**config.mk**
```make
export PLATFORM = asap7
export DESIGN_NAME = uart_tx_scheduler
export DESIGN_NICKNAME = d
export VERILOG_FILES = /design/src/rtl/uart_pkg.sv /design/src/rtl/rr_arbiter.sv /design/src/rtl/uart_tx_scheduler.sv
export SDC_FILE = /design/constraint.sdc
export NUM_CORES = 1
export LEC_CHECK = 0
export ABC_AREA = 1
export BUFFER_PORTS_ARGS = -buffer_cell BUFx2_ASAP7_75t_R
export CAP_MARGIN = 10
export CORE_MARGIN = 2.5
export CORE_UTILIZATION = 58
export CORNER = TC
export CTS_CLUSTER_DIAMETER = 30
export DETAILED_ROUTE_END_ITERATION = 10
export GPL_TIMING_DRIVEN = 1
export MAX_ROUTING_LAYER = M5
export PLACE_DENSITY = 0.92
export SETUP_SLACK_MARGIN = 30.0
export SYNTH_ARGS = -nofsm -noshare
export SYNTH_HDL_FRONTEND = slang
export SYNTH_SLANG_ARGS = --single-unit
export TNS_END_PERCENT = 5
```
**constraint.sdc**
```tcl
# times in ps, capacitances in fF
create_clock -name clk -period 610 [get_ports clk]
set_clock_uncertainty 5 [all_clocks]
set_input_delay 61 -clock clk [delete_from_list [all_inputs] [get_ports clk]]
set_output_delay 61 -clock clk [all_outputs]
set_load 1 [all_outputs]
```
**src/rtl/uart_pkg.sv**
```systemverilog
// Shared UART definitions: byte width, bit timing default
// and the transmit scheduler state encoding.
package uart_pkg;

  localparam int BYTE_W      = 8;
  localparam int CLK_PER_BIT = 868;

  typedef enum logic [2:0] {
    IDLE,
    LAUNCH,
    WAIT_HI,
    WAIT_LO,
    GAP
  } sched_state_e;

endpackage

```
**src/rtl/rr_arbiter.sv**
```systemverilog
// Round-robin arbiter: first masked request after the
// previous winner, wrapping modulo N_REQ.
module rr_arbiter #(
  parameter int N_REQ = 4,
  parameter int IDW   = 2
) (
  input  logic [N_REQ-1:0] req,
  input  logic [IDW-1:0]   last,
  input  logic [N_REQ-1:0] mask,
  output logic [N_REQ-1:0] grant,
  output logic [IDW-1:0]   idx
);

  logic hit;

  // scan last+1, last+2, ... and take the first eligible request
  always_comb begin
    grant = '0;
    idx   = '0;
    hit   = 1'b0;
    for (int j = 1; j <= N_REQ; j++) begin
      for (int p = 0; p < N_REQ; p++) begin
        if (!hit && req[p] && mask[p] &&
            p == (int'(last) + j) % N_REQ) begin
          hit      = 1'b1;
          grant[p] = 1'b1;
          idx      = IDW'(p);
        end
      end
    end
  end

endmodule

```
**src/rtl/uart_tx_scheduler.sv**
```systemverilog
// Shares one uart_tx between N_REQ byte streams with
// round-robin arbitration, packet locking and a frame gap.
module uart_tx_scheduler
  import uart_pkg::*;
#(
  parameter int N_REQ        = 4,
  parameter int IDW          = 2,
  parameter int GAP_CYCLES   = 0,
  parameter int BUSY_TIMEOUT = 8,
  parameter int LOCK_PACKETS = 1
) (
  input  logic                    clk,
  input  logic                    rst,
  input  logic [N_REQ-1:0]        req_valid,
  input  logic [BYTE_W*N_REQ-1:0] req_data,
  input  logic [N_REQ-1:0]        req_last,
  output logic [N_REQ-1:0]        req_ready,
  output logic                    tx_start,
  output logic [BYTE_W-1:0]       tx_data,
  input  logic                    tx_busy,
  output logic [IDW-1:0]          grant_id,
  output logic                    locked,
  output logic                    err_timeout
);

  localparam int CNT_W = 16;
  localparam logic [CNT_W-1:0] TO_LAST =
    CNT_W'(BUSY_TIMEOUT - 1);
  localparam logic [CNT_W-1:0] GAP_LOAD =
    CNT_W'(GAP_CYCLES - 1);

  sched_state_e state, nstate;

  logic [IDW-1:0]    last_q;
  logic [CNT_W-1:0]  cnt_q;
  logic [N_REQ-1:0]  mask;
  logic [N_REQ-1:0]  grant;
  logic [IDW-1:0]    win_idx;
  logic [BYTE_W-1:0] win_byte;
  logic              win_last;
  logic              found;

  // while locked only the owning requester is eligible
  always_comb begin
    mask = '0;
    for (int p = 0; p < N_REQ; p++)
      mask[p] = !locked || grant_id == IDW'(p);
  end

  rr_arbiter #(
    .N_REQ (N_REQ),
    .IDW   (IDW)
  ) u_arb (
    .req   (req_valid),
    .last  (last_q),
    .mask  (mask),
    .grant (grant),
    .idx   (win_idx)
  );

  assign found = |grant;

  // select the winning requester's byte and last flag
  always_comb begin
    win_byte = '0;
    win_last = 1'b0;
    for (int p = 0; p < N_REQ; p++) begin
      if (grant[p]) begin
        win_byte = req_data[p*BYTE_W +: BYTE_W];
        win_last = req_last[p];
      end
    end
  end

  // state register
  always_ff @(posedge clk or negedge rst) begin
    if (!rst) state <= IDLE;
    else      state <= nstate;
  end

  // next-state logic
  always_comb begin
    nstate = state;
    unique case (state)
      IDLE:    if (found) nstate = LAUNCH;
      LAUNCH:  nstate = WAIT_HI;
      WAIT_HI: begin
        if (tx_busy)             nstate = WAIT_LO;
        else if (cnt_q == TO_LAST) nstate = IDLE;
      end
      WAIT_LO: begin
        if (!tx_busy)
          nstate = (GAP_CYCLES > 0) ? GAP : IDLE;
      end
      GAP:     if (cnt_q == '0) nstate = IDLE;
      default: nstate = IDLE;
    endcase
  end

  // handshake and launch strobes; ready is held off in reset
  always_comb begin
    tx_start  = state == LAUNCH;
    req_ready = (state == IDLE && rst) ? grant : '0;
  end

  // byte capture, ownership, lock, counters and error pulse
  always_ff @(posedge clk or negedge rst) begin
    if (!rst) begin
      tx_data     <= '0;
      grant_id    <= '0;
      last_q      <= IDW'(N_REQ - 1);
      locked      <= 1'b0;
      err_timeout <= 1'b0;
      cnt_q       <= '0;
    end else begin
      err_timeout <= 1'b0;
      unique case (state)
        IDLE: begin
          if (found) begin
            tx_data  <= win_byte;
            grant_id <= win_idx;
            last_q   <= win_idx;
            locked   <= (LOCK_PACKETS != 0) & ~win_last;
          end
        end
        LAUNCH: cnt_q <= '0;
        WAIT_HI: begin
          if (!tx_busy) begin
            if (cnt_q == TO_LAST) begin
              err_timeout <= 1'b1;
              locked      <= 1'b0;
            end else begin
              cnt_q <= cnt_q + 1'b1;
            end
          end
        end
        WAIT_LO: if (!tx_busy) cnt_q <= GAP_LOAD;
        GAP:     if (cnt_q != '0) cnt_q <= cnt_q - 1'b1;
        default: ;
      endcase
    end
  end

endmodule

```
[Word level (Yosys, flattened, before mapping)]
Cells that the tools add are included.
Operators by class
  add/sub/neg operators: 6
  $mul: 0
  divide/modulo/power cells: 0
  order comparisons: 0
  equal/unequal tests: 28
  shift operators: 0
  muxes and demuxes: 72
  bitwise gates (word level): 5
  reductions and logical operators: 87
Operator list (count)
  $logic_not A32 Y1: 4
  $mux W16: 4
  $pmux W16 S4: 1
  $logic_and A1 B1 Y1: 48
  $mux W1: 41
  $mux W8: 4
  $mux W2: 14
  $eq A3 B3 Y1 const A: 8
  $add A16 B1 Y16 const B: 1
  $eq A16 B3 Y1 const B: 1
  $logic_not A1 Y1: 16
  $logic_not A16 Y1: 1
  $reduce_bool A16 Y1: 1
  $sub A16 B1 Y16 const B: 1
  $mux W3: 5
  $pmux W3 S5: 1
  $ne A2 B2 Y1 const B: 7
  $eq A2 B3 Y1 const A: 4
  $reduce_and A4 Y1: 2
  $reduce_or A2 Y1: 4
  $eq A3 B2 Y1 const B: 2
  $reduce_and A5 Y1: 1
  $add A2 B1 Y2 const B: 2
  $add A2 B2 Y2 const B: 2
  other kinds (16): 23
Storage, ports and cells
  register bits: 33
  bits in latches: 0
  RAM bits: 0
  memory bits (read-only): 0
  input port bits: 43
  output and inout bits: 17
  word-level logic and storage cells: 205
  memories kept: 0

[Longest topological paths before layout]
Gate-level depths: netlist of run 1.
  depth after elaboration: 85
  gate-level depth with buffers: 20
  mapped depth without buffers: 17

[By module]
Synthesis of run 1 repeated with hierarchy kept, for this count alone.
Unflattened totals
  cells, all modules: 390
  area total of the unflattened synthesis: 46.350 sq um
By module, submodules not included
  uart_tx_scheduler: instances 1, cells each 320, area each 38.666 sq um, sequential area each 12.131 sq um
  rr_arbiter: instances 1, cells each 70, area each 7.684 sq um, sequential area each 0.000 sq um

[Worst setup path after synthesis of run 1]
No wires, ideal clock.
  path kind: register to register
  start point: reg locked
  end point: reg tx_data[1]
  setup time: 26.9 ps
  arrival: 427.6 ps
  required time: 578.1 ps
  slack: 150.4 ps
  cell stages (with the launch flop): 17
  path through: DFFASRHQNx1 INVx4 OAI21x1 NAND2x1 OAI21x1 NOR2x1 NAND3x1 NOR3x1 NAND3x1 NOR3x1 NAND3x1 OAI21x1 NOR3x2 NOR2x2 BUFx12f NAND2x2 OAI21x1
Between the ends
  cells in the longest elaborated chain, start to end: 82
  elaborated cells on any way between the ends: 103
Ends and longest elaborated chain
  start: declaration: line uart_tx_scheduler.sv:22  | output logic locked,
  start signal: assignment: line uart_tx_scheduler.sv:123  | locked <= (LOCK_PACKETS != 0) & ~win_last;
  $logic_not A1 Y1 (*): line uart_tx_scheduler.sv:47  | mask[p] = !locked || grant_id == IDW'(p);
  $logic_or A1 B1 Y1: line uart_tx_scheduler.sv:47
  $logic_and A1 B1 Y1 (2 in a row): line rr_arbiter.sv:23  | if (!hit && req[p] && mask[p] &&
  $mux W1: line rr_arbiter.sv:23
  $logic_not A1 Y1: line rr_arbiter.sv:23
  $logic_and A1 B1 Y1 (3 in a row): line rr_arbiter.sv:23
  $mux W1: line rr_arbiter.sv:23
  $logic_not A1 Y1: line rr_arbiter.sv:23
  [59 not listed]
  $logic_not A1 Y1: line rr_arbiter.sv:23
  $logic_and A1 B1 Y1 (3 in a row): line rr_arbiter.sv:23
  $mux W1: line rr_arbiter.sv:23
  $logic_not A1 Y1: line rr_arbiter.sv:23
  $logic_and A1 B1 Y1 (3 in a row): line rr_arbiter.sv:23
  $mux W1: line rr_arbiter.sv:23
  $reduce_or A4 Y1: line uart_tx_scheduler.sv:61  | assign found = |grant;
  $reduce_and A2 Y1 (no line)
  end signal: assignment: line uart_tx_scheduler.sv:120  | tx_data <= win_byte;
  end: declaration: line uart_tx_scheduler.sv:19  | output logic [BYTE_W-1:0] tx_data,
Every way passes the cells marked *; elsewhere a longest branch is shown, timed or not.
A chain may end at the register's enable or synchronous reset.

[Worst setup path in the final report of run 1]
  start point: reg grant_id[1]
  end point: out req_ready[3]
Between the ends
  cells in the longest elaborated chain, start to end: 81
  elaborated cells on any way between the ends: 90
Ends and longest elaborated chain
  start: declaration: line uart_tx_scheduler.sv:21  | output logic [IDW-1:0] grant_id,
  start signal: assignment: line uart_tx_scheduler.sv:121  | grant_id <= win_idx;
  $logic_not A2 Y1: line uart_tx_scheduler.sv:47
  $logic_or A1 B1 Y1: line uart_tx_scheduler.sv:47
  $logic_and A1 B1 Y1 (2 in a row): line rr_arbiter.sv:23
  $mux W1: line rr_arbiter.sv:23
  $logic_not A1 Y1: line rr_arbiter.sv:23
  $logic_and A1 B1 Y1 (3 in a row): line rr_arbiter.sv:23
  $mux W1: line rr_arbiter.sv:23
  $logic_not A1 Y1: line rr_arbiter.sv:23
  [58 not listed]
  $mux W1: line rr_arbiter.sv:23
  $logic_not A1 Y1: line rr_arbiter.sv:23
  $logic_and A1 B1 Y1 (3 in a row): line rr_arbiter.sv:23
  $mux W1: line rr_arbiter.sv:23
  $logic_not A1 Y1: line rr_arbiter.sv:23
  $logic_and A1 B1 Y1 (3 in a row): line rr_arbiter.sv:23
  $mux W1 (*): line rr_arbiter.sv:23
  $mux W4 (*): line uart_tx_scheduler.sv:103  | req_ready = (state == IDLE && rst) ? grant : '0;
  end: declaration: line uart_tx_scheduler.sv:17  | output logic [N_REQ-1:0] req_ready,
Marks and branches as above.

==> results of run 1 <==
[logic make-up after synthesis]
logic type | after synthesis
buffers and inverters | 74
other | 1
DFF | 32
and+or+nand+nor | 143
AOI/OAI and AO/OA | 94
[metal layers]
metal | track usage, % | part of all wire [%]
M3 | 13.32 | 51
M7 | - | 0
M2 | 12.94 | 35
M5 | 2.121 | 5.1
M4 | 1.629 | 8.3
M6 | - | 0
[layout make-up]
cell class / instances / area (um2) / area share [%]
clock buffer: 6 / 0.5686 / 1.119
clock inverter: 2 / 0.1604 / 0.3157
inverter: 63 / 3.062 / 6.028
multi-input combinational: 237 / 27.10 / 53.36
sequential: 32 / 12.13 / 23.88
tap: 62 / 1.808 / 3.559
tie: 32 / 1.400 / 2.755
timing repair buffer: 62 / 4.564 / 8.984
[cells in the mapped netlist]
master	instances	area, um2
AND4x1	3	0.3062
INVx2	7	0.4082
OA21x2	23	2.347
AOI22x1	12	1.750
BUFx4f	1	0.1166
OR5x1	1	0.1166
AND2x4	1	0.1458
OR3x1	5	0.4374
NAND2x2	12	1.750
DFFASRHQNx1	32	12.13
OAI21x1	34	3.966
NOR3x1	10	1.604
AOI221x1	1	0.2041
BUFx6f	3	0.4374
INVx4	1	0.08748
NOR2x1	29	2.537
NAND3x1	17	2.726
OA211x2	1	0.1166
INVx3	2	0.1458
BUFx2	4	0.2916
NAND2x1	32	2.799
OR3x2	1	0.1021
AND5x1	1	0.1166
INVx8	1	0.1458
INVx1	52	2.274
AOI21x1	11	1.283
AND2x2	12	1.050
NAND3x2	2	0.5832
AND3x1	8	0.6998
TIEHIx1	1	0.04374
AO21x1	12	1.050
OR4x1	3	0.3062
NOR3x2	2	0.5832
BUFx12f	3	0.7873
OR2x2	1	0.08748
NOR2x2	3	0.4374
[where the power goes]
part / switching [W] / total [W] / internal [W]
registers: 0.0000387 / 0.000146 / 0.000107
clock network: 0.0000229 / 0.0000395 / 0.0000166
logic: 0.000314 / 0.000504 / 0.000190
total: 0.000375 / 0.000689 / 0.000314
[state kept, by name (all words and copies together), names as in the netlist]
register     flops
cnt_q           16
grant_id         2
locked           1
last_q           2
err_timeout      1
state            2
tx_data          8
[final timing paths]
path / endpoint / slack, ps / start
setup / recovery: req_ready[3] / 67 / grant_id[1]
hold / removal: grant_id[1] / 20 / rst
setup reg to reg: tx_data[7] / 72 / grant_id[1]
hold reg to reg: tx_data[4] / 50 / tx_data[4]
max in group asynchronous: last_q[0] / 507 / rst
min in group clk: state[1] / 24 / tx_busy
[metrics by stage]
| step | util [%] | worst slack (ps) | hold slack [ps] |
|---|---|---|---|
| final | 70.24 | 67.27 | 19.82 |
| after detailed placement | 69.23 | 80.09 | 52.61 |
| after floorplan | - | 150.4 | 29.33 |
| after CTS | 70.24 | 65.38 | 22.01 |
| after global placement | 69.23 | 95.23 | 51.39 |
| after global routing | 70.24 | 44.63 | 21.59 |
==> run summary, run 1 <==
Total of buffers placed on input and output ports: 59. The initial utilization of the core area, before any placement, comes to 60.81%. The logs give 1 for the number of warnings printed during yosys synthesis and 975 um for the final wirelength. The wire length per cell after detailed routing was 1.966 um.

The tools report the maximum level of the CTS H-tree as 2. Cells with a size suffix above 1 make up 32.03% of the layout. The run gives 5 as the number of CTS-inserted buffers. The depth of the worst register-to-register path came out at 17. The logs give 97 for the number of violations reported at the end of detailed-routing iteration 0 and 0 for the setup violation total in the final timing report.

The maximum vdd drop is 3.766 mV, and the width of the die is 13.71 um. The number of global-route vias before repair was 3,167; the sequential area share after synthesis was 27.59%. The complex-gate fraction of the synthesized area is 24.37%, and the number of top-level pins is 60. The run gives 1563 um as the global-route wire length before repair.

Compared with the post-synthesis result, the final layout area differs by 15.52%. For the worst setup path, the data required time is 544 ps. Path type of the worst min-delay path: input port to async pin. Cell type of the slowest stage on the worst timing path: DFFASRHQNx1.

The tools report the antenna cell count as 0. The detailed router put a total of 344 um of wire on M2. Using the TritonRoute via totals, the vias-per-cell ratio works out to 6.538.

The signal on the critical path passes through AOI21x1 -> INVx1 -> NAND2x1 -> INVx1 -> NOR2x1 -> NAND3x1 -> NOR3x1 -> NAND3x2 -> NOR3x2 -> NAND3x1 -> NOR2x1 -> AOI21x1 -> NOR2x1 -> BUFx2. Hold repair after CTS inserted 0 buffers. The total area inside the core boundary comes to 72.32 um2. The largest stage delay on the critical path came out at 111 ps. Setup repair after global routing left no endpoint under its margin. The congestion estimate from routability-driven global placement came to 0.6063. For the worst-skew pair, the clock arrives at the later sink with an insertion delay of 52 ps. The run finished with clean final reports.

The final net count is 476, and the final design instance area without fill is 50.80 um2. After detailed routing, the M3 layer carries 499 um of wire. Highest attainable clock frequency: 1843 MHz. The routed design could run at a clock period as short as 542.7 ps.

For the worst setup path, the data arrival time is 477 ps. Along the worst path, the maximum fanout reaches 7. After legalization and detailed placement, the total HPWL measured 816.9 um. Final hold violation count: 0. The cell that appears most often on the critical path is NOR2x1.

Leaving out fill and tap cells, the most frequent cells in the layout are BUFx2, INVx1, OAI21x1. The simple-gate share of the synthesized area works out to 37.27%. The max-slew violation total from the final report is 0, and the transition at the pin with the smallest max-transition slack is 167.2 ps. In this run the number of cells on the critical path is 14.

By area, the combinational part of the netlist is dominated by simple AND/OR/NAND/NOR gates. Iteration count of the initial detailed-routing pass: 3. The critical path contains buffers and inverters numbering 3 combined. STA classifies the critical path endpoint as an output pin. For the count of placed standard cells including taps, the log shows 488. TritonCTS built the clock tree.

The cell sitting at the root of the clock tree is a BUFx2. Max-cap violations in this run came to 0. After global routing the overflow that remains totals 0. The tools report the final cell count without fillers as 496.

In this run the vertical extent of the chip is 13.71 um. The total power consumption of the routed design was 0.0006889 W. The routed via count is 3,243, and the total power density per cell area is 13,560 nW/um2. Adding up every negative setup slack in the final design gives 0 ps. The netlist uses 36 different library cells.

The count of cells resized by post-cts repair was 0; the total of flip-flops plus latches after synthesis was 32. Aggregate global-route resource usage: 8.109%. Of the total synthesized cell area, the portion taken by XOR and XNOR cells is 0%. Dividing the final minimum period by the clock period gives 88.97%.

Each instance of the synthesized netlist takes up on average 0.1278 um2. In this run the static leakage power is 34.20 nW. The instance area after placement is 50.07 um2, and the number of post-CTS setup repair buffers is 0. Row generation in the floorplan step produced 31 rows. The tree built by TritonCTS fans out to 32 sinks. Counting along the longest clock path gives a buffer depth of 2.

The post-synthesis share of cell area spent on full adders, half adders and majority gates works out to 0%. Leaving out fill and tap cells, the most frequent cell in the layout is BUFx2. In the routed design, unresolved DRC markers number 0. In the synthesized netlist, the number of instances is 344. The mapped netlist covers 43.97 um2. The run gives 391 as the number of fillers in the final layout. Clock-pin slew was measured on the worst setup and hold paths at 32 ps. The tools report the die outline area as 187.9 um2.

The gate family responsible for the most delay along the worst path is simple AND/OR/NAND/NOR gates. The critical setup path kind is flip-flop to output pin. For the relative slew slack, the log shows 47.74%. The worst setup path is launched from a flip-flop.

The count of nets left with antenna violations once routing finished came out at 0. The tools report the maximum number of pins on one net before global-route repair as 34. The tools report the routed length on M4 as 81 um.
Power figures use the tool's default switching activity.
==> run 2: changes to the inputs <==
--- a/config.mk
+++ b/config.mk
@@ -9,13 +9,13 @@
 export BUFFER_PORTS_ARGS = -buffer_cell BUFx2_ASAP7_75t_R
 export CAP_MARGIN = 10
 export CORE_MARGIN = 2.5
-export CORE_UTILIZATION = 58
+export CORE_UTILIZATION = 60
 export CORNER = TC
 export CTS_CLUSTER_DIAMETER = 30
 export DETAILED_ROUTE_END_ITERATION = 10
 export GPL_TIMING_DRIVEN = 1
 export MAX_ROUTING_LAYER = M5
-export PLACE_DENSITY = 0.92
+export PLACE_DENSITY = 0.95
 export SETUP_SLACK_MARGIN = 30.0
 export SYNTH_ARGS = -nofsm -noshare
 export SYNTH_HDL_FRONTEND = slang
==> constraint.sdc (replaced) <==
# times in ps, capacitances in fF
create_clock -name clk -period 630 [get_ports clk]
set_clock_uncertainty 5 [all_clocks]
set_input_delay 63 -clock clk [delete_from_list [all_inputs] [get_ports clk]]
set_output_delay 63 -clock clk [all_outputs]
set_load 1 [all_outputs]
==> run summary, run 2 (synthesized netlist as in run 1, its figures left out) <==
For the antenna cell count, the log shows 0 (unchanged). The run gives 0 (unchanged) as the number of max-cap violations. The minimum clock period is 553.5 ps. In this run the critical register-to-register path is launched from last_q[1].

Maximum level of the CTS H-tree: 2 (unchanged). Iteration count of the initial detailed-routing pass: 2 (-1). For the number of hold buffers added after CTS, the log shows 0 (unchanged).

TritonCTS built the clock tree. The final hold violation count was 0 (unchanged). Element type at the critical path start: a flip-flop. The share of power burned in registers was 21.2% (about the same); the clock latency at the later pin of the worst-skew pair was 54 ps (+2 ps).

The path type of the worst min-delay path is input port to flip-flop. The number of post-CTS setup repair buffers is 0 (unchanged), and the maximum net fanout on the critical path is 20 (+13). The die outline area was 183.9 um2 (-2.1%); the effective utilization at floorplan was 64.03% (+3.2 points).

The total power density per cell area came out at 13,130 nW/um2 (-3.2%). Most common cell after layout, fill and taps aside: BUFx2. The reported leakage power came out at 34.18 nW (about the same). The wire length per cell after detailed routing was 1.876 um (-4.6%).

The final wirelength came out at 923 um (-5.3%). Signal arrival time at the worst endpoint: 581 ps (+104 ps). The tools report the setup slack of the critical path after layout as 76.55 ps (+9.280 ps). The estimated wirelength of the detail-placed design came out at 775.7 um (-5.0%).

The chip height is 13.56 um (-1.1%). The routed via count is 3,164 (-2.4%), and the relative slew slack is 52.70% (+5.0 points). The worst setup slack after placement was 81.49 ps (+1.407 ps); the number of vias per cell after detailed routing was 6.431 (-1.6%). The width of the die works out to 13.56 um (-1.1%). The final cell count without fillers came out at 492 (-0.81%).

The run finished with clean final reports. The count of placed standard cells including taps is 484 (-0.82%), and the aggregate global-route resource usage is 8.008% (-0.10 points). The count of cells resized by post-cts repair is 0 (unchanged). The tools report the sum of negative setup slack as 0 ps (unchanged). The largest registers in the layout are cnt_q x16, tx_data x8.

The logs give 657 ps (+113 ps) for the critical path data required time and 0 (unchanged) for the leftover overflow at the end of global routing. The library cells used most frequently in the layout, excluding fill and tap cells, are BUFx2, INVx1, OAI21x1. The run gives 474 (-0.42%) as the final net count. The remaining routing DRC violations was 0 (unchanged); the sink count of the clock tree was 32 (unchanged). The clock slew at the register clock pins of the worst setup and hold paths was 37 ps (+4 ps).

The maximum vdd drop is 3.338 mV (-11%), and the highest attainable clock frequency is 1807 MHz. For the number of violations reported at the end of detailed-routing iteration 0, the log shows 72 (-26%). The logs give 0 (unchanged) for the residual antenna-violating net count after detailed routing and 34 (unchanged) for the maximum number of pins on one net before global-route repair. The critical hold path startpoint was tx_busy. The total of buffers placed on input and output ports is 59 (unchanged), and the placement row count is 30 (-3.2%). Setup repair after global routing left no endpoint under its margin. The logs give 0 (unchanged) for the setup violation total in the final timing report and 0.0003591 W (-4.3%) for the power dissipated by switching net loads. The tree is rooted in a BUFx2.

The final weighted congestion in routability-driven placement was 0.6350 (+4.7%). The worst setup path is captured at a flip-flop. Relative to the synthesized area, the layout overhead comes to 15.32%.

The switching share of power was 53.93% (-0.53 points). Tracing the worst setup path back leads to its startpoint at last_q[1]. Fraction of final layout cells with drive strength greater than 1: 31.71% (-0.31 points). The register with the most flip-flops was cnt_q. The internal power is 0.0003067 W (-2.2%), and the max-slew violation total from the final report is 0 (unchanged). The number of CTS-inserted buffers is 5 (unchanged), and the number of flip-flops in the largest register is 16 (unchanged).

The number of global-route vias before repair came out at 3,056 (-3.5%). The critical setup path kind is flip-flop to flip-flop. The global-route wire length before repair was 1472 um (-5.8%). The core area was 68.67 um2 (-5.0%); the maximum root-to-sink buffer count was 2 (unchanged). The final critical-path share of the clock period works out to 87.85%. The number of top-level pins was 60 (unchanged). The transition at the pin with the smallest max-transition slack works out to 151.4 ps (-15.88 ps). For the total power consumption of the routed design, the log shows 0.0006659 W (-3.3%).

The part of the total power dissipated in the clock network is 6.7% (+1.0 points), and the power share of the combinational group is 72.2% (-0.9 points).
run 2: cell count changes in the layout (fill, tap and decap cells not counted), sizes merged:
| cell | change |
|---|---|
| BUF | -1 |
| INV | -1 |
run 2: per-stage QoR:
stage | area, um2 | hold WS (ps) | utilization [%]
after global placement | 49.83 | 51.55 | 72.57
after detailed placement | 49.83 | 51.27 | 72.57
after global routing | 50.71 | 17.33 | 73.84
final | 50.71 | 21.80 | 73.84
after CTS | 50.71 | 21.39 | 73.84
after floorplan | 45.33 | 31.33 | -
run 2: area by class of cell:
| class | count | area (um2) |
|---|---|---|
| Clock buffer | 7 | 0.7727 |
| Clock inverter | 1 | 0.1021 |
| Fill cell | 329 | 17.96 |
| Inverter | 63 | 3.062 |
| Multi-Input combinational cell | 237 | 27.10 |
| Sequential cell | 32 | 12.13 |
| Tap cell | 60 | 1.750 |
| Tie cell | 32 | 1.400 |
| Timing Repair Buffer | 60 | 4.389 |
run 2: critical path, stage by stage (launching register included):
cell	delay, ps
DFFASRHQNx1	106
NAND2x1	44
NOR2x1	19
NAND2x1	16
OAI21x1	20
NOR2x1	23
NAND3x1	15
NOR3x1	20
NAND3x1	18
NOR3x1	17
NAND3x1	17
OAI21x1	61
NOR3x2	43
NOR2x2	73
NAND2x2	18
OAI21x1	11
run 2: path summary, 6_finish.rpt:
path / endpoint / slack (ps) / cells after the start
max in group asynchronous: last_q[0] / 526 / 1
min: state[1] / 22 / 3
min in group asynchronous: cnt_q[8] / 23 / 1
max: tx_data[3] / 77 / 15
max reg2reg: tx_data[3] / 77 / 15
min reg2reg: tx_data[4] / 51 / 1
run 2: metal layers:
layer  GRT usage, %  wire [um]
M2            11.66        304
M3            12.62        451
M6                -          0
M5            1.463         26
M4            4.223        140
M7                -          0
run 2: power by group through the flow:
stage          registers [W]  logic, W  clock network (W)
5_1_grt             0.000143  0.000505          0.0000465
2_1_floorplan       0.000126  0.000465                  0
3_3_place_gp        0.000141  0.000471                  0
4_1_cts             0.000140  0.000482          0.0000446
6_report            0.000141  0.000481          0.0000444
3_5_place_dp        0.000142  0.000480                  0
==> run 3: changes to the inputs <==
--- a/config.mk
+++ b/config.mk
@@ -15,9 +15,11 @@
 export DETAILED_ROUTE_END_ITERATION = 10
 export GPL_TIMING_DRIVEN = 1
 export MAX_ROUTING_LAYER = M5
-export PLACE_DENSITY = 0.95
+export PLACE_DENSITY = 0.94
 export SETUP_SLACK_MARGIN = 30.0
 export SYNTH_ARGS = -nofsm -noshare
 export SYNTH_HDL_FRONTEND = slang
+export SYNTH_HIERARCHICAL = 1
+export SYNTH_MINIMUM_KEEP_SIZE = 0
 export SYNTH_SLANG_ARGS = --single-unit
 export TNS_END_PERCENT = 5
==> run summary, run 3 <==
Sorting the synthesized cells by area gives the leading types as DFFASRHQNx1, NOR2x1, NAND2x1, INVx1, AOI21x1. The tools report the number of max-cap violations as 0 (unchanged). STA classifies the critical path startpoint as a flip-flop. Final weighted congestion in routability-driven placement: 0.6022 (-5.2%). The run gives 175 um (+25%) as the routed length on M4. The number of vias per cell after detailed routing is 6.522 (+1.4%), and the final net count is 521 (+9.9%). The routed via count was 3,522 (+11%). The number of top-level pins is 60 (unchanged). The register with the most flip-flops was cnt_q. For the leftover overflow at the end of global routing, the log shows 0 (unchanged).

The transition at the pin with the smallest max-transition slack is 161.4 ps (+10.02 ps). The effective utilization at floorplan was 63.30% (-0.73 points); the remaining routing DRC violations was 0 (unchanged). The tools report the number of fillers in the final layout as 361 (+9.7%).

Among all cell types in the netlist, the one instantiated most often is INVx1. The chip height was 13.79 um (+1.7%). The tools report the number of hold buffers added after CTS as 0 (unchanged). The run gives 46.35 um2 (+5.4%) as the cell area after technology mapping. For the number of post-CTS setup repair buffers, the log shows 0 (unchanged).

The clock slew at the register clock pins of the worst setup and hold paths was 32 ps (-4 ps); the estimated wirelength of the detail-placed design was 839.4 um (+8.2%). The tools report the number of warnings printed during yosys synthesis as 33 (+32). The tools report the maximum number of pins on one net before global-route repair as 37 (+8.8%). Sink count of the clock tree: 32 (unchanged).

After synthesis, the most frequently instantiated cells are INVx1, NOR2x1, NAND2x1, DFFASRHQNx1, AOI21x1. The tools report the critical path data required time as 562 ps (-95 ps). The maximum vdd drop was 3.172 mV (-5.0%). Maximum root-to-sink buffer count: 2 (unchanged). The total of flip-flops plus latches after synthesis works out to 32 (unchanged). The total of buffers placed on input and output ports was 59 (unchanged).

TritonCTS built the clock tree. The detailed-routed wire length on M3 came out at 480 um (+6.4%). The final critical-path share of the clock period came out at 91.67% (+3.8 points). The total power density per cell area was 11,690 nW/um2 (-11%).

Leading area contributor after synthesis: DFFASRHQNx1. The sequential area share after synthesis is 26.17% (-1.4 points). The maximum net fanout on the critical path is 12 (-40%), and the clock latency at the later pin of the worst-skew pair is 52 ps (-2 ps). The number of violations reported at the end of detailed-routing iteration 0 was 111 (+54%); the global-route wire length before repair was 1604 um (+9.0%). The run finished with clean final reports.

Width of the die: 13.79 um (+1.7%). The share of flip-flops with an asynchronous set or reset came out at 100.0% (unchanged). Wire length per cell after detailed routing: 1.824 um (-2.8%). Relative slew slack: 49.57% (-3.1 points).

The worst setup slack after placement was 41.13 ps (-40.36 ps); the maximum level of the CTS H-tree was 2 (unchanged). The minimum clock period was 577.5 ps (+24.05 ps); the setup violation total in the final timing report was 0 (unchanged). The final hold violation count was 0 (unchanged); the antenna cell count was 0 (unchanged).

In this run the worst hold path is classified as input port to async pin. The post-synthesis average cell area works out to 0.1188 um2 (-7.0%). Root buffer selected by CTS: BUFx2. The worst setup path is captured at an output pin.

The signal arrival time at the worst endpoint is 509 ps (-71 ps), and the die outline area is 190.1 um2 (+3.4%). The core area is 73.22 um2 (+6.6%). The most common cell after layout, fill and taps aside is INVx1. Number of global-route vias before repair: 3,410 (+12%).

The largest registers in the layout are cnt_q x16, tx_data x8. The tools report the number of distinct library cell variants in the gate-level netlist after synthesis as 38 (+5.6%). The fraction of final layout cells with drive strength greater than 1 is 26.57% (-5.1 points). The proportion of netlist area held by the largest area contributor came out at 26.17% (-1.4 points). The residual antenna-violating net count after detailed routing is 0 (unchanged). For the reported leakage power, the log shows 34.57 nW (+1.1%). The setup slack of the critical path after layout is 52.50 ps (-24.05 ps), and the number of CTS-inserted buffers is 5 (unchanged). In the layout the commonest cells are INVx1, NOR2x1, BUFx2, NAND2x1. For the sum of negative setup slack, the log shows 0 ps (unchanged). The topmost layer with routed signal wires was M5. For the iteration count of the initial detailed-routing pass, the log shows 2 (unchanged). The tools report the final wirelength as 985 um (+6.7%).

Setup repair after global routing left no endpoint under its margin. The highest attainable clock frequency was 1732 MHz (-4.2%). The tools report the count of cells resized by post-cts repair as 0 (unchanged). The area overhead of the layout relative to synthesis is 14.82%, and the placement row count is 31 (+3.3%). The number of flip-flops in the largest register came out at 16 (unchanged). For this run, the leading register cell type out of synthesis is DFFASRHQNx1. Synthesized instance count: 390 (+13%). Critical setup path kind: flip-flop to output pin.

The max-slew violation total from the final report was 0 (unchanged). The logs give 308 um (+1.3%) for the length of routed wiring on M2 and 8.154% (+0.15 points) for the aggregate global-route resource usage.
==> run 3: layout make-up <==
class                   instances  area (um2)  share of cell area, %
multi-input cells             270       29.15                  54.77
flip-flops and latches         32       12.13                  22.79
repair buffers                 61       4.534                  8.521
inverters                      76       3.543                  6.658
well taps                      62       1.808                  3.397
tie cells                      32       1.400                  2.630
clock buffers                   6      0.5686                  1.068
clock inverters                 1     0.08748                 0.1644
==> run 3: metrics by stage <==
step	hold slack [ps]	power (W)	instances	util [%]	instance area [um2]
after floorplan	31.33	0.0005472	421	-	47.71
final	26.19	0.0006219	540	72.68	53.22
after global routing	28.54	0.0006466	540	72.68	53.22
after global placement	52.93	0.0005705	532	71.57	52.40
after detailed placement	52.49	0.0005838	533	71.76	52.55
after CTS	31.30	0.0006198	540	72.66	53.20
==> run 3: path summary, 6_finish.rpt <==
kind / to / start / cells past startpoint / slack, ps
worst max register to register: tx_data[5] / locked / 19 / 55
worst min register to register: tx_data[7] / tx_data[7] / 1 / 52
worst min-delay path: cnt_q[6] / rst / 1 / 26
worst max-delay path: req_ready[3] / locked / 15 / 52
min in group clk: tx_data[4] / req_data[12] / 4 / 41
max in group asynchronous: last_q[0] / rst / 1 / 515
==> run 3: kinds of logic (layout without fill, tap and decap cells) <==
group | after synthesis | count (layout) | share of synthesized area [%]
AOI/OAI and AO/OA | 86 | 86 | 21.11
xor gates and xnor gates | 3 | 3 | 1.038
buffers and inverters | 87 | 144 | 10.88
DFF | 32 | 32 | 26.17
other | 1 | 32 | 0.09437
and+or+nand+nor | 181 | 181 | 40.70
==> run 3: worst max-delay path, cell delays in order, from the launching register on <==
cell,delay [ps]
DFFASRHQNx1,75
INVx1,26
OA21x2,26
INVx1,9
NAND2x1,28
NOR2x1,30
NOR2x2,18
NAND2x2,15
NOR3x2,18
NAND3x2,18
NOR3x2,21
NAND3x2,18
OR4x2,52
NAND2x1,43
AND3x1,35
BUFx2,20
==> run 3: metal layers <==
layer / global-route usage, % / up-vias
M6: - / 0
M2: 11.66 / 1889
M7: - / -
M5: 1.191 / 0
M3: 12.59 / 226
M1: - / 1375
M4: 5.152 / 32
==> run 3: power breakdown <==
group	internal, W	switching, W	total (W)	leakage (nW)
clock network	0.0000155	0.0000212	0.0000367	0.750
logic	0.000172	0.000273	0.000445	28.4
registers	0.0000992	0.0000410	0.000140	5.46
total	0.000287	0.000335	0.000622	34.6
